--- src/rtl/led_seq_pkg.sv ---
// Shared encodings for the LED sequencer: pattern modes, FSM states, bounce
// direction and the per-mode start pattern.
package led_seq_pkg;

    typedef enum logic [1:0] {
        MODE_BLINK  = 2'd0,
        MODE_COUNT  = 2'd1,
        MODE_SHIFT  = 2'd2,
        MODE_BOUNCE = 2'd3
    } mode_e;

    typedef enum logic [1:0] {
        ST_IDLE  = 2'd0,
        ST_LOAD  = 2'd1,
        ST_RUN   = 2'd2,
        ST_PAUSE = 2'd3
    } state_e;

    localparam logic DIR_LEFT  = 1'b0;
    localparam logic DIR_RIGHT = 1'b1;

    localparam int unsigned MAX_LED_W = 32;

    // Returned at full width; callers cast down to their LED_W.
    function automatic logic [MAX_LED_W-1:0] start_pattern(input mode_e m);
        logic [MAX_LED_W-1:0] pat;
        pat = '0;
        if (m == MODE_SHIFT || m == MODE_BOUNCE) begin
            pat[0] = 1'b1;
        end
        return pat;
    endfunction

endpackage

--- src/rtl/led_sequencer_prescaler.sv ---
// Reloadable up-counter that pulses tick combinationally while run is high and
// the count sits at all-ones; the count then reloads INIT on the following edge.
module tick_prescaler #(
    parameter int unsigned    W    = 24,
    parameter logic [W-1:0]   INIT = '0
) (
    input  logic clk,
    input  logic rst,
    input  logic run,
    input  logic reload,
    output logic tick
);

    logic [W-1:0] cnt_q;
    logic [W-1:0] cnt_d;

    assign tick = run & (&cnt_q);

    always_comb begin
        cnt_d = cnt_q;
        if (reload) begin
            cnt_d = INIT;
        end else if (run) begin
            cnt_d = tick ? INIT : cnt_q + W'(1);
        end
    end

    always_ff @(posedge clk) begin
        if (rst) begin
            cnt_q <= INIT;
        end else begin
            cnt_q <= cnt_d;
        end
    end

endmodule

--- src/rtl/led_sequencer.sv ---
// LED pattern sequencer: FSM, pending-mode register and pattern datapath.
// led/active_mode are registered and change on the edge ending a tick cycle.
module led_sequencer
    import led_seq_pkg::*;
#(
    parameter int unsigned             PRESCALE_W    = 24,
    parameter logic [PRESCALE_W-1:0]   PRESCALE_INIT = '0,
    parameter int unsigned             LED_W         = 4
) (
    input  logic             clk,
    input  logic             rst,
    input  logic             en,
    input  logic [1:0]       mode,
    input  logic             mode_stb,
    output logic [LED_W-1:0] led,
    output logic             tick,
    output logic [1:0]       active_mode
);

    state_e            state_q;
    logic [LED_W-1:0]  led_q;
    mode_e             active_q;
    mode_e             pend_q;
    logic              pend_vld_q;
    logic              dir_q;

    logic              run;
    logic              reload;
    mode_e             next_mode;
    logic [LED_W-1:0]  start_led;
    logic [LED_W-1:0]  led_adv_d;
    logic              dir_d;

    assign run    = ~rst & en & (state_q == ST_RUN);
    assign reload = (state_q == ST_LOAD);

    tick_prescaler #(
        .W    (PRESCALE_W),
        .INIT (PRESCALE_INIT)
    ) u_prescaler (
        .clk    (clk),
        .rst    (rst),
        .run    (run),
        .reload (reload),
        .tick   (tick)
    );

    // Both LOAD and a tick with a pending request start the same pattern.
    assign next_mode = pend_vld_q ? pend_q : active_q;
    assign start_led = LED_W'(start_pattern(next_mode));

    always_comb begin
        led_adv_d = led_q;
        dir_d     = dir_q;
        unique case (active_q)
            MODE_BLINK:  led_adv_d = ~led_q;
            MODE_COUNT:  led_adv_d = led_q + LED_W'(1);
            MODE_SHIFT:  led_adv_d = {led_q[LED_W-2:0], led_q[LED_W-1]};
            MODE_BOUNCE: begin
                if (dir_q == DIR_LEFT) begin
                    if (led_q[LED_W-1]) begin
                        led_adv_d = led_q >> 1;
                        dir_d     = DIR_RIGHT;
                    end else begin
                        led_adv_d = led_q << 1;
                    end
                end else begin
                    if (led_q[0]) begin
                        led_adv_d = led_q << 1;
                        dir_d     = DIR_LEFT;
                    end else begin
                        led_adv_d = led_q >> 1;
                    end
                end
            end
        endcase
    end

    always_ff @(posedge clk) begin
        if (rst) begin
            state_q    <= ST_IDLE;
            led_q      <= '0;
            active_q   <= MODE_BLINK;
            pend_q     <= MODE_BLINK;
            pend_vld_q <= 1'b0;
            dir_q      <= DIR_LEFT;
        end else begin
            unique case (state_q)
                ST_IDLE: begin
                    led_q <= '0;
                    if (en) state_q <= ST_LOAD;
                end
                ST_LOAD: begin
                    active_q   <= next_mode;
                    pend_vld_q <= 1'b0;
                    led_q      <= start_led;
                    dir_q      <= DIR_LEFT;
                    state_q    <= ST_RUN;
                end
                ST_RUN: begin
                    if (!en) begin
                        state_q <= ST_PAUSE;
                    end else if (tick) begin
                        if (pend_vld_q) begin
                            active_q   <= pend_q;
                            led_q      <= start_led;
                            dir_q      <= DIR_LEFT;
                            pend_vld_q <= 1'b0;
                        end else begin
                            led_q <= led_adv_d;
                            dir_q <= dir_d;
                        end
                    end
                end
                ST_PAUSE: begin
                    if (en) state_q <= ST_RUN;
                end
            endcase
            // A strobe coinciding with a consuming tick stays pending for the next one.
            if (mode_stb) begin
                pend_q     <= mode_e'(mode);
                pend_vld_q <= 1'b1;
            end
        end
    end

    assign led         = led_q;
    assign active_mode = active_q;

endmodule

--- config.mk ---
export PLATFORM = ihp-sg13g2
export DESIGN_NAME = led_sequencer
export DESIGN_NICKNAME = d
export VERILOG_FILES = /design/src/rtl/led_seq_pkg.sv /design/src/rtl/led_sequencer_prescaler.sv /design/src/rtl/led_sequencer.sv
export SDC_FILE = /design/constraint.sdc
export NUM_CORES = 1
export LEC_CHECK = 0
export ABC_AREA = 1
export BUFFER_PORTS_ARGS = -buffer_cell sg13g2_buf_1
export CAP_MARGIN = 10
export CORE_MARGIN = 20
export CORE_UTILIZATION = 35
export DETAILED_ROUTE_END_ITERATION = 6
export GPL_TIMING_DRIVEN = 0
export PLACE_DENSITY = 0.61
export SETUP_SLACK_MARGIN = 0.5
export SYNTH_ARGS = -nofsm -noshare
export SYNTH_HDL_FRONTEND = slang
export SYNTH_SLANG_ARGS = --single-unit
export TNS_END_PERCENT = 10
--- constraint.sdc ---
create_clock -name clk -period 3.5 [get_ports clk]
set_clock_uncertainty 0.15 [all_clocks]
set_input_delay 0.525 -clock clk [delete_from_list [all_inputs] [get_ports clk]]
set_output_delay 0.525 -clock clk [all_outputs]
set_load 0.03 [all_outputs]
==> summary.md, run 1 <==
| Metric | Value |
|---|---|
| Hold Crit Class | `reg -> reg` |
| Inst Count DP | `289` |
| WP data required | `2.82 ns` |
| Slew headroom | `91.1%` |
| Critical Path, Cell by Cell | `buf_1 > inv_2 > nand2_1 > nor2_2 > nand3_1 > nand2b_1 > nor2_1 > buf_1` |
| Compound-Gate Fraction of Synth Area | `10.0%` |
| Antenna-violating nets left | `0` |
| Placed inst area | `3800 sq um` |
| Pin count of the biggest net entering global routing | `9` |
| Final setup viols | `0` |
| # IOs | `13` |
| Flop pwr share | `69.9%` |
| Slowest cell on crit path | `buf_1` |
| Fin crit period | `2.10 ns` |
| DR WL Metal3 | `2190 um` |
| CTS H-tree depth | `3` |
| Largest family of logic cells by synthesized area | `simple AND/OR/NAND/NOR gates` |
| Post-route DRC | `0` |
| Reg2reg end | `u_prescaler.cnt_q[22]$_SDFFE_PP0P_` |
| Period utilisation layout | `60.0%` |
| Worst reg2reg startpoint | `state_q[0]$_SDFFE_PP0P_` |
| Pre-antenna DRT Iters | `4` |
| Final wirelength | `5220 um` |
| Syn Inst Count | `238` |
| Slowest stage delay, CP | `0.19 ns` |
| Area Overhead vs Synth | `15.2%` |
| Fill count | `599` |
| Overall Global Routing Usage | `3.95%` |
| Area share of the largest cell type after synthesis | `51.4%` |
| Clock-pin slew on the worst setup and hold paths | `0.04 ns` |
| Routed vias/inst | `5.23` |
| Placer Congestion | `0.453` |
| Final net count | `306` |
| Worst Hold Depth | `2` |
| Die height | `139 um` |
| Worst slew pin tran | `0.224 ns` |
| Die area | `19,300 sq um` |
| CTS Hold Bufs | `0` |
| Initial antenna violation count | `0` |
| Number of cell rows | `25` |
| Crit path kind | `in -> out` |
| Worst hold endpoint | `u_prescaler.cnt_q[23]$_SDFFE_PP0P_` |
| Vias | `1,580` |
| Reg-to-reg slack, setup | `1.82 ns` |
| Internal power | `0.681 mW` |
| Yosys Warn Count | `1` |
| Fin cells | `302` |
| Ratio of cells with drive above 1 in the final layout | `7.62%` |
| Synth unique cells | `26` |
| Dominant cell type by area after synthesis | `dfrbpq_1` |
| Avg Inst Size Synth | `14.4 sq um` |
| First-pass GRT wire length | `8570 um` |
| Most used cell, CP | `buf_1` |
| Post-CTS setup buffers | `0` |
| Synth top area cells | `dfrbpq_1 (51%), nor2_1 (7.0%), nor3_1 (6.3%)` |
| Clock root cell | `buf_4` |
| Worst Setup End Kind | `output port` |
| Most common cell after layout, fill and taps aside | `inv_1` |
| Post-DP HPWL | `4040 um` |
| Clock buffer depth | `2` |
| Critical-path maximum fanout | `5` |
| Outcome | `complete, no violations` |
| CTS tree | `done` |
| Commonest cells after routing, fill and taps aside | `inv_1 (37), dfrbpq_1 (36), tiehi (36), nor2_1 (33), nand2_1 (29)` |
| TritonCTS Buffers | `9` |
| DRT iter0 DRCs | `97` |
| Setup crit start kind | `primary input` |
| Seq/Total Area, Yosys | `51.4%` |
| Tap Cells | `0` |
| RSZ-0062 raised after global routing | `false` |
| Clk pwr share | `23.8%` |
| Metal4 WL | `68 um` |
| Wire length per cell | `17.3 um` |
| Chip width | `139 um` |
| Switching pwr | `0.143 mW` |
| Starting Density | `36.9%` |
| Gates resized, CTS repair | `0` |
| Core box area | `9300 sq um` |
| N_diodes | `0` |
| Maximum Capacitance Violations | `0` |
| IO buf count | `12` |
| Mapped Area | `3430 sq um` |
| Leakage | `341 nW` |
| Metal2 wire length | `2960 um` |
| XOR/XNOR Fraction of Synth Area | `0%` |
| Clk sinks | `36` |
| Simple-Gate Fraction of Synth Area | `32.0%` |
| Fin Setup TNS | `0 ns` |
| GRT overflow | `0` |
| Yosys reg bits | `36` |
| Switching part of the total | `17.4%` |
| Slew Viols, Final | `0` |
| Post-layout instance area | `3950 sq um` |
| Worst Reg-to-Reg Cells | `11` |
| Comb power frac | `6.3%` |
| Endpoints failing hold | `0` |
| Post-synthesis mux area share | `0%` |
| Hold path startpoint | `u_prescaler.cnt_q[23]$_SDFFE_PP0P_` |
| Pwr Density | `209 nW/um^2` |
| Clock Latency Late Sink | `0.23 ns` |
| Number of max-fanout violations in the final report | `0` |
| Data arrival, critical path | `1.43 ns` |
| Vias in the first global route | `1,536` |
| Worst VDD drop | `4.20 mV` |
| Fmax | `476 MHz` |
-- worst max-delay path: cells and delay by family --
kind	cells	cell delay (ns)
buffers and inverters	3	0.31
and+or+nand+nor	5	0.60
-- worst max path at each step --
| stage | from | end | slack (ns) | cells after the start |
|---|---|---|---|---|
| floorplan | rst | tick | 1.67 | 6 |
| global placement | rst | tick | 1.38 | 8 |
| detailed placement | rst | tick | 1.37 | 8 |
| CTS | rst | tick | 1.37 | 8 |
| global route | rst | tick | 1.27 | 8 |
| finish | rst | tick | 1.40 | 8 |
-- cell usage after synthesis --
library cell   n
nor3_2         2
and3_1         1
nor2_1        33
a21oi_1       16
and2_1         3
nand3_1       13
inv_1         33
inv_4          1
buf_1          3
and4_1         1
nor2b_1        4
a21o_1         3
nand4_1        3
nand2_1       29
nor2_2         4
nor4_1         1
dfrbpq_1      36
nor2b_2        2
tiehi          1
nand3b_1       1
nand2_2        4
nor3_1        24
o21ai_1       16
a221oi_1       1
nand2b_1       2
inv_2          1
-- flip-flops by register name, indices dropped and copies added, names as in the netlist --
signal / flops
pend_vld_q: 1
u_prescaler.cnt_q: 24
dir_q: 1
led: 4
state_q: 2
active_mode: 2
pend_q: 2
-- stage by stage --
step | setup WS (ns) | utilization [%] | total power, mW | hold WS [ns]
floorplan | 1.67 | - | 0.619 | 0.115
global placement | 1.38 | 40.5 | 0.633 | 0.131
detailed placement | 1.37 | 40.9 | 0.635 | 0.135
CTS | 1.37 | 42.5 | 0.832 | 0.147
global route | 1.27 | 42.5 | 0.856 | 0.163
finish | 1.40 | 42.5 | 0.825 | 0.142
-- final cells by class --
| type | count | area [sq um] | share of cell area, % |
|---|---|---|---|
| plain buffers | 3 | 21.8 | 0.551 |
| repair buffers | 16 | 116 | 2.94 |
| clock buffers | 9 | 131 | 3.31 |
| inverters | 35 | 198 | 5.00 |
| multi-input cells | 163 | 1440 | 36.4 |
| clock inverters | 4 | 21.8 | 0.551 |
| tie cells | 36 | 261 | 6.61 |
| flip-flops and latches | 36 | 1760 | 44.6 |
-- power groups by stage --
| stage | clock, mW | combinational (mW) | sequential (mW) |
|---|---|---|---|
| after floorplan | 0 | 0.0324 | 0.586 |
| after global placement | 0 | 0.0491 | 0.584 |
| after detailed placement | 0 | 0.0514 | 0.583 |
| after CTS | 0.204 | 0.0517 | 0.576 |
| after global routing | 0.221 | 0.0584 | 0.577 |
| final | 0.197 | 0.0518 | 0.576 |
-- logic make-up after synthesis --
family / after synthesis
AND/OR/NAND/NOR: 127
buffers and inverters: 38
AO/OA/AOI/OAI: 36
flip-flops: 36
other: 1
-- metal layers --
layer	vias to the layer above	share of wire, %	global-route usage (%)
Metal4	0	1.3	0
Metal1	901	-	-
Metal3	10	42	5.82
Metal5	-	0	0
Metal2	669	57	10.6
Power figures use the tool's default switching activity.
==> inputs of run 2 (changes only) <==
Settings changed: PLACE_DENSITY 0.61 to 0.63.
Clock period 3.5 ns to 1.7 ns, I/O delays scaled along.
==> run 2 against run 1 <==
Compared with the run above: via count increased by 8.2%; global-route usage grew 0.34 points; critical endpoint is now u_prescaler.cnt_q[8]$_SDFFE_PP0P_; critical path type is now reg -> reg; clock power up 110%.
==> summary.md, run 2 (same netlist as run 1, synthesis figures left out) <==
| Metric | Value |
|---|---|
| GRT overflow | `0 (unchanged)` |
| Fin Setup TNS | `0 ns (unchanged)` |
| Vias in the first global route | `1,695 (+10%)` |
| CTS H-tree depth | `3 (unchanged)` |
| Placer Congestion | `0.453 (unchanged)` |
| Pre-antenna DRT Iters | `4 (unchanged)` |
| Worst slew pin tran | `0.201 ns (-0.0224 ns)` |
| Outcome | `complete, no violations` |
| Placed inst area | `3830 sq um (+0.72%)` |
| N_diodes | `0 (unchanged)` |
| Gr busiest metal | `Metal2` |
| Wire length per cell | `18.1 um (+4.7%)` |
| Period utilisation layout | `95.7%` |
| Overall Global Routing Usage | `4.29% (+0.34 points)` |
| Setup crit start kind | `flop` |
| Final net count | `335 (+9.5%)` |
| IO buf count | `12 (unchanged)` |
| Worst VDD drop | `3.09 mV (-27%)` |
| Ratio of cells with drive above 1 in the final layout | `14.2% (+6.6 points)` |
| TritonCTS Buffers | `9 (unchanged)` |
| Number of max-fanout violations in the final report | `0 (unchanged)` |
| Starting Density | `36.9% (unchanged)` |
| Antenna-violating nets left | `0 (unchanged)` |
| Post-layout instance area | `4270 sq um (+8.0%)` |
| Pwr Density | `403 nW/um^2 (+93%)` |
| Clock root cell | `buf_4` |
| Final worst slack | `0.0739 ns (-1.33 ns)` |
| First-pass GRT wire length | `9490 um (+11%)` |
| Initial antenna violation count | `0 (unchanged)` |
| Most common cell after layout, fill and taps aside | `buf_1` |
| Slew headroom | `92.0% (+0.90 points)` |
| Die height | `139 um (unchanged)` |
| Slew Viols, Final | `0 (unchanged)` |
| Post-route DRC | `0 (unchanged)` |
| Clock buffer depth | `2 (unchanged)` |
| Vias | `1,710 (+8.2%)` |
| Final Power | `1.72 mW (+110%)` |
| RSZ-0062 raised after global routing | `true` |
| Clk sinks | `36 (unchanged)` |
| # IOs | `13 (unchanged)` |
| Chip width | `139 um (unchanged)` |
| Endpoints failing hold | `0 (unchanged)` |
| Tap Cells | `0 (unchanged)` |
| Crit path kind | `reg -> reg` |
| CTS tree | `done` |
| Hold Crit Class | `in -> reg` |
| Maximum Capacitance Violations | `0 (unchanged)` |
| Fin crit period | `1.63 ns` |
| Post-DP HPWL | `3980 um (-1.5%)` |
| Metal3 usage | `6.34% (+0.53 points)` |
| Critical-path maximum fanout | `3 (-2)` |
| Max FFs per register | `24 (unchanged)` |
| Metal4 Track Usage GR | `0% (unchanged)` |
| WP data required | `1.65 ns (-1.17 ns)` |
| Reg-to-reg slack, setup | `0.07 ns (-1.75 ns)` |
| Clock Latency Late Sink | `0.23 ns (about the same)` |
| Worst Setup End Kind | `flop` |
| Biggest register | `u_prescaler.cnt_q` |
| Clock-pin slew on the worst setup and hold paths | `0.04 ns (about the same)` |
| Core box area | `9300 sq um (unchanged)` |
| Final setup viols | `0 (unchanged)` |
| Data arrival, critical path | `1.58 ns (+0.15 ns)` |
| Final wirelength | `5990 um (+15%)` |
| Pre-CTS setup slack | `-0.145 ns (-1.52 ns)` |
| Metal2 Usage GRT | `11.5% (+0.89 points)` |
| Leakage | `323 nW (-5.1%)` |
| Fmax | `615 MHz` |
| Fin cells | `331 (+9.6%)` |
| Inst Count DP | `289 (unchanged)` |
| Pin count of the biggest net entering global routing | `9 (unchanged)` |
| Routed vias/inst | `5.17 (-1.3%)` |
| DRT iter0 DRCs | `169 (+74%)` |
| Number of cell rows | `25 (unchanged)` |
| Die area | `19,300 sq um (unchanged)` |
| Commonest cells after routing, fill and taps aside | `buf_1 (44), tiehi (36), inv_1 (35), dfrbpq_1 (31), nor2_1 (28)` |
| Area Overhead vs Synth | `24.4%` |
[run 2: worst max-delay path, cell delays in order, from the launching register on]
cell	delay, ns
dfrbpq_2	0.20
inv_4	0.03
nand2_2	0.06
nor2_2	0.09
buf_1	0.08
buf_1	0.07
buf_1	0.08
buf_1	0.07
buf_1	0.06
buf_1	0.06
buf_1	0.06
buf_1	0.06
buf_1	0.07
buf_2	0.09
and4_1	0.18
nor2_2	0.04
nor3_2	0.05
[run 2: area by class of cell]
class                      instances  area, sq um
fill                             593         5030
tie                               36          261
timing repair buffer              45          345
inverter                          35          216
sequential                        36         1770
clock buffer                       9          131
buffer                             3         21.8
clock inverter                     4         21.8
multi-input combinational        163         1500
[run 2: final timing paths]
| check | startpoint | endpoint | cells past startpoint |
|---|---|---|---|
| worst min register to register | u_prescaler.cnt_q[15]$_SDFFE_PP0P_ | u_prescaler.cnt_q[15]$_SDFFE_PP0P_ | 2 |
| worst min-delay path | mode[0] | pend_q[0]$_SDFFE_PP0P_ | 3 |
| worst max register to register | state_q[0]$_SDFFE_PP0P_ | u_prescaler.cnt_q[8]$_SDFFE_PP0P_ | 16 |
| worst max-delay path | state_q[0]$_SDFFE_PP0P_ | u_prescaler.cnt_q[8]$_SDFFE_PP0P_ | 16 |
[run 2: per-layer routing]
metal | wire length [um] | share of wire (%) | vias up
Metal3 | 2360 | 39 | 20
Metal4 | 140 | 2.3 | 0
Metal2 | 3490 | 58 | 737
Metal1 | - | - | 953
Metal5 | 0 | 0 | -
[run 2: repair_timing]
item / CTS / global route
hold buffers: 0 / 0
resized for setup: 5 / 15
endpoints found under the setup margin: 26 / 34
pin swaps: 8 / 16
setup buffers: 20 / 9
hold endpoints to repair: 0 / 0
[run 2: power breakdown]
| part | switching (mW) | total (mW) | internal [mW] |
|---|---|---|---|
| registers | 0.0159 | 1.19 | 1.17 |
| clock network | 0.210 | 0.412 | 0.201 |
| logic | 0.0841 | 0.122 | 0.0379 |
[run 2: through the flow]
stage,util (%),hold slack (ns)
final,45.9,0.0361
after global routing,45.9,0.0255
after CTS,44.6,0.0297
after detailed placement,41.2,0.138
after global placement,40.8,0.128
after floorplan,-,0.115
==> inputs of run 3 (changes only) <==
Settings changed: PLACE_DENSITY 0.63 to unset.
==> run 3 against run 2 <==
Compared with the run above: register-to-register slack improved by 0.04 ns; setup slack better by 0.039 ns; non-clock buffer count increased by 5; sequential power about the same; global-route usage is 0.11 points lower; sequential share of layout area is 0.44 points lower; first-iteration DRC count decreased by 53%; critical path type unchanged; critical endpoint is now led[0]$_SDFFE_PP0P_; largest cell class unchanged; largest power group unchanged; highest routed layer is now Metal5.
==> summary.md, run 3 (same netlist as run 1, synthesis figures left out) <==
| Metric | Value |
|---|---|
| Maximum Capacitance Violations | `0 (unchanged)` |
| Crit path kind | `reg -> reg` |
| Initial antenna violation count | `0 (unchanged)` |
| Post-DP HPWL | `3910 um (-1.7%)` |
| Worst reg2reg startpoint | `state_q[0]$_SDFFE_PP0P_` |
| Die height | `139 um (unchanged)` |
| Hold path startpoint | `mode[0]` |
| Fmax | `630 MHz (+2.5%)` |
| Clock root cell | `buf_4` |
| Fin Setup TNS | `0 ns (unchanged)` |
| Metal2 wire length | `3270 um (-6.4%)` |
| Commonest cells after routing, fill and taps aside | `buf_1 (48), tiehi (36), inv_1 (35), dfrbpq_1 (34), nor2_1 (28)` |
| Endpoints failing hold | `0 (unchanged)` |
| Final wirelength | `5560 um (-7.3%)` |
| Pre-antenna DRT Iters | `4 (unchanged)` |
| Final net count | `340 (+1.5%)` |
| CTS tree | `done` |
| Placer Congestion | `0.453 (unchanged)` |
| TritonCTS Buffers | `9 (unchanged)` |
| Slew Viols, Final | `0 (unchanged)` |
| Critical-path maximum fanout | `5 (+2)` |
| Worst Setup SP | `state_q[0]$_SDFFE_PP0P_` |
| Overall Global Routing Usage | `4.18% (-0.11 points)` |
| Post-route DRC | `0 (unchanged)` |
| N_diodes | `0 (unchanged)` |
| Outcome | `complete, no violations` |
| Wire length per cell | `16.5 um (-8.7%)` |
| Clock buffer depth | `2 (unchanged)` |
| Vias in the first global route | `1,755 (+3.5%)` |
| Worst slew pin tran | `0.204 ns (+0.00208 ns)` |
| Most common cell after layout, fill and taps aside | `buf_1` |
| Ratio of cells with drive above 1 in the final layout | `13.7% (-0.51 points)` |
| Worst VDD drop | `2.75 mV (-11%)` |
| Leakage | `322 nW (-0.28%)` |
| Uppermost layer routed | `Metal5` |
| Starting Density | `36.9% (unchanged)` |
| DR WL Metal3 | `2190 um (-7.3%)` |
| Tap Cells | `0 (unchanged)` |
| Antenna-violating nets left | `0 (unchanged)` |
| Chip width | `139 um (unchanged)` |
| # IOs | `13 (unchanged)` |
| Pwr Density | `398 nW/um^2 (-1.5%)` |
| First-pass GRT wire length | `9250 um (-2.5%)` |
| Number of cell rows | `25 (unchanged)` |
| Final setup viols | `0 (unchanged)` |
| Metal4 WL | `88 um (-37%)` |
| IO buf count | `12 (unchanged)` |
| Period utilisation layout | `93.3% (-2.3 points)` |
| CTS Hold Bufs | `0 (unchanged)` |
| Hold Crit Class | `in -> reg` |
| Clock-pin slew on the worst setup and hold paths | `0.04 ns (about the same)` |
| GRT overflow | `0 (unchanged)` |
| Fin util | `46.2% (+0.35 points)` |
| Die area | `19,300 sq um (unchanged)` |
| Max FFs per register | `24 (unchanged)` |
| Area Overhead vs Synth | `25.4%` |
| RSZ-0062 raised after global routing | `true` |
| Data arrival, critical path | `1.54 ns (-0.04 ns)` |
| Worst Setup End Kind | `flop` |
| Number of max-fanout violations in the final report | `0 (unchanged)` |
| WP data required | `1.65 ns (about the same)` |
| Vias | `1,714 (+0.23%)` |
| Biggest register | `u_prescaler.cnt_q` |
| Pin count of the biggest net entering global routing | `9 (unchanged)` |
| CTS H-tree depth | `3 (unchanged)` |
| Clock Latency Late Sink | `0.23 ns (about the same)` |
| DRT iter0 DRCs | `80 (-53%)` |
| Slew headroom | `91.9% (about the same)` |
| Core box area | `9300 sq um (unchanged)` |
| Clk sinks | `36 (unchanged)` |
| Routed vias/inst | `5.10 (-1.3%)` |
| Setup crit start kind | `flop` |
| Fin crit period | `1.59 ns (-0.0393 ns)` |
## run 3: changes by cell type in the layout (fill, tap and decap cells not counted), sizes merged
cell  change
buf       +5
## run 3: metal layers
layer	vias to the layer above	track usage [%]
Metal1	965	-
Metal2	730	11.0
Metal3	17	6.31
Metal4	2	0
Metal5	-	0
## run 3: final timing paths
| path | slack [ns] | to | depth (start not counted) |
|---|---|---|---|
| worst max-delay path | 0.11 | led[0]$_SDFFE_PP0P_ | 14 |
| worst min-delay path | 0.04 | pend_q[0]$_SDFFE_PP0P_ | 3 |
| worst max register to register | 0.11 | led[0]$_SDFFE_PP0P_ | 14 |
| worst min register to register | 0.16 | u_prescaler.cnt_q[21]$_SDFFE_PP0P_ | 2 |
## run 3: timing repair
action | in CTS | in global routing
gates resized for setup | 6 | 10
setup buffers | 24 | 10
pin swaps | 10 | 11
setup endpoints to repair | 27 | 31
gates cloned | 0 | 0
## run 3: power by group
| group | internal, mW | switching [mW] | total [mW] |
|---|---|---|---|
| Clock | 0.201 | 0.198 | 0.399 |
| Combinational | 0.0388 | 0.0834 | 0.122 |
| Sequential | 1.17 | 0.0158 | 1.19 |
## run 3: critical path: stages (launching register included)
cell	delay, ns
dfrbpq_2	0.20
inv_4	0.03
nand2_2	0.05
buf_1	0.08
buf_1	0.07
buf_1	0.07
buf_1	0.07
buf_1	0.06
buf_1	0.06
buf_1	0.07
buf_1	0.07
nor2_1	0.17
and2_1	0.16
a221oi_1	0.08
a21oi_1	0.09
## run 3: per-stage QoR
stage	power, mW	hold slack [ns]	cells	setup slack (ns)	cell area, sq um
6_report	1.71	0.0361	336	0.113	4300
5_1_grt	1.77	0.0171	336	0.0563	4300
4_1_cts	1.72	0.0253	326	0.161	4180
3_5_place_dp	1.31	0.142	289	-0.142	3830
3_3_place_gp	1.31	0.125	285	-0.117	3800
2_1_floorplan	1.28	0.115	273	0.218	3710
## run 3: final cells by class
type | instances | area (sq um)
buffer | 3 | 21.8
clock buffer | 9 | 131
clock inverter | 4 | 21.8
fill | 581 | 5000
inverter | 35 | 212
multi-input combinational | 163 | 1500
sequential | 36 | 1770
tie | 36 | 261
timing repair buffer | 50 | 383
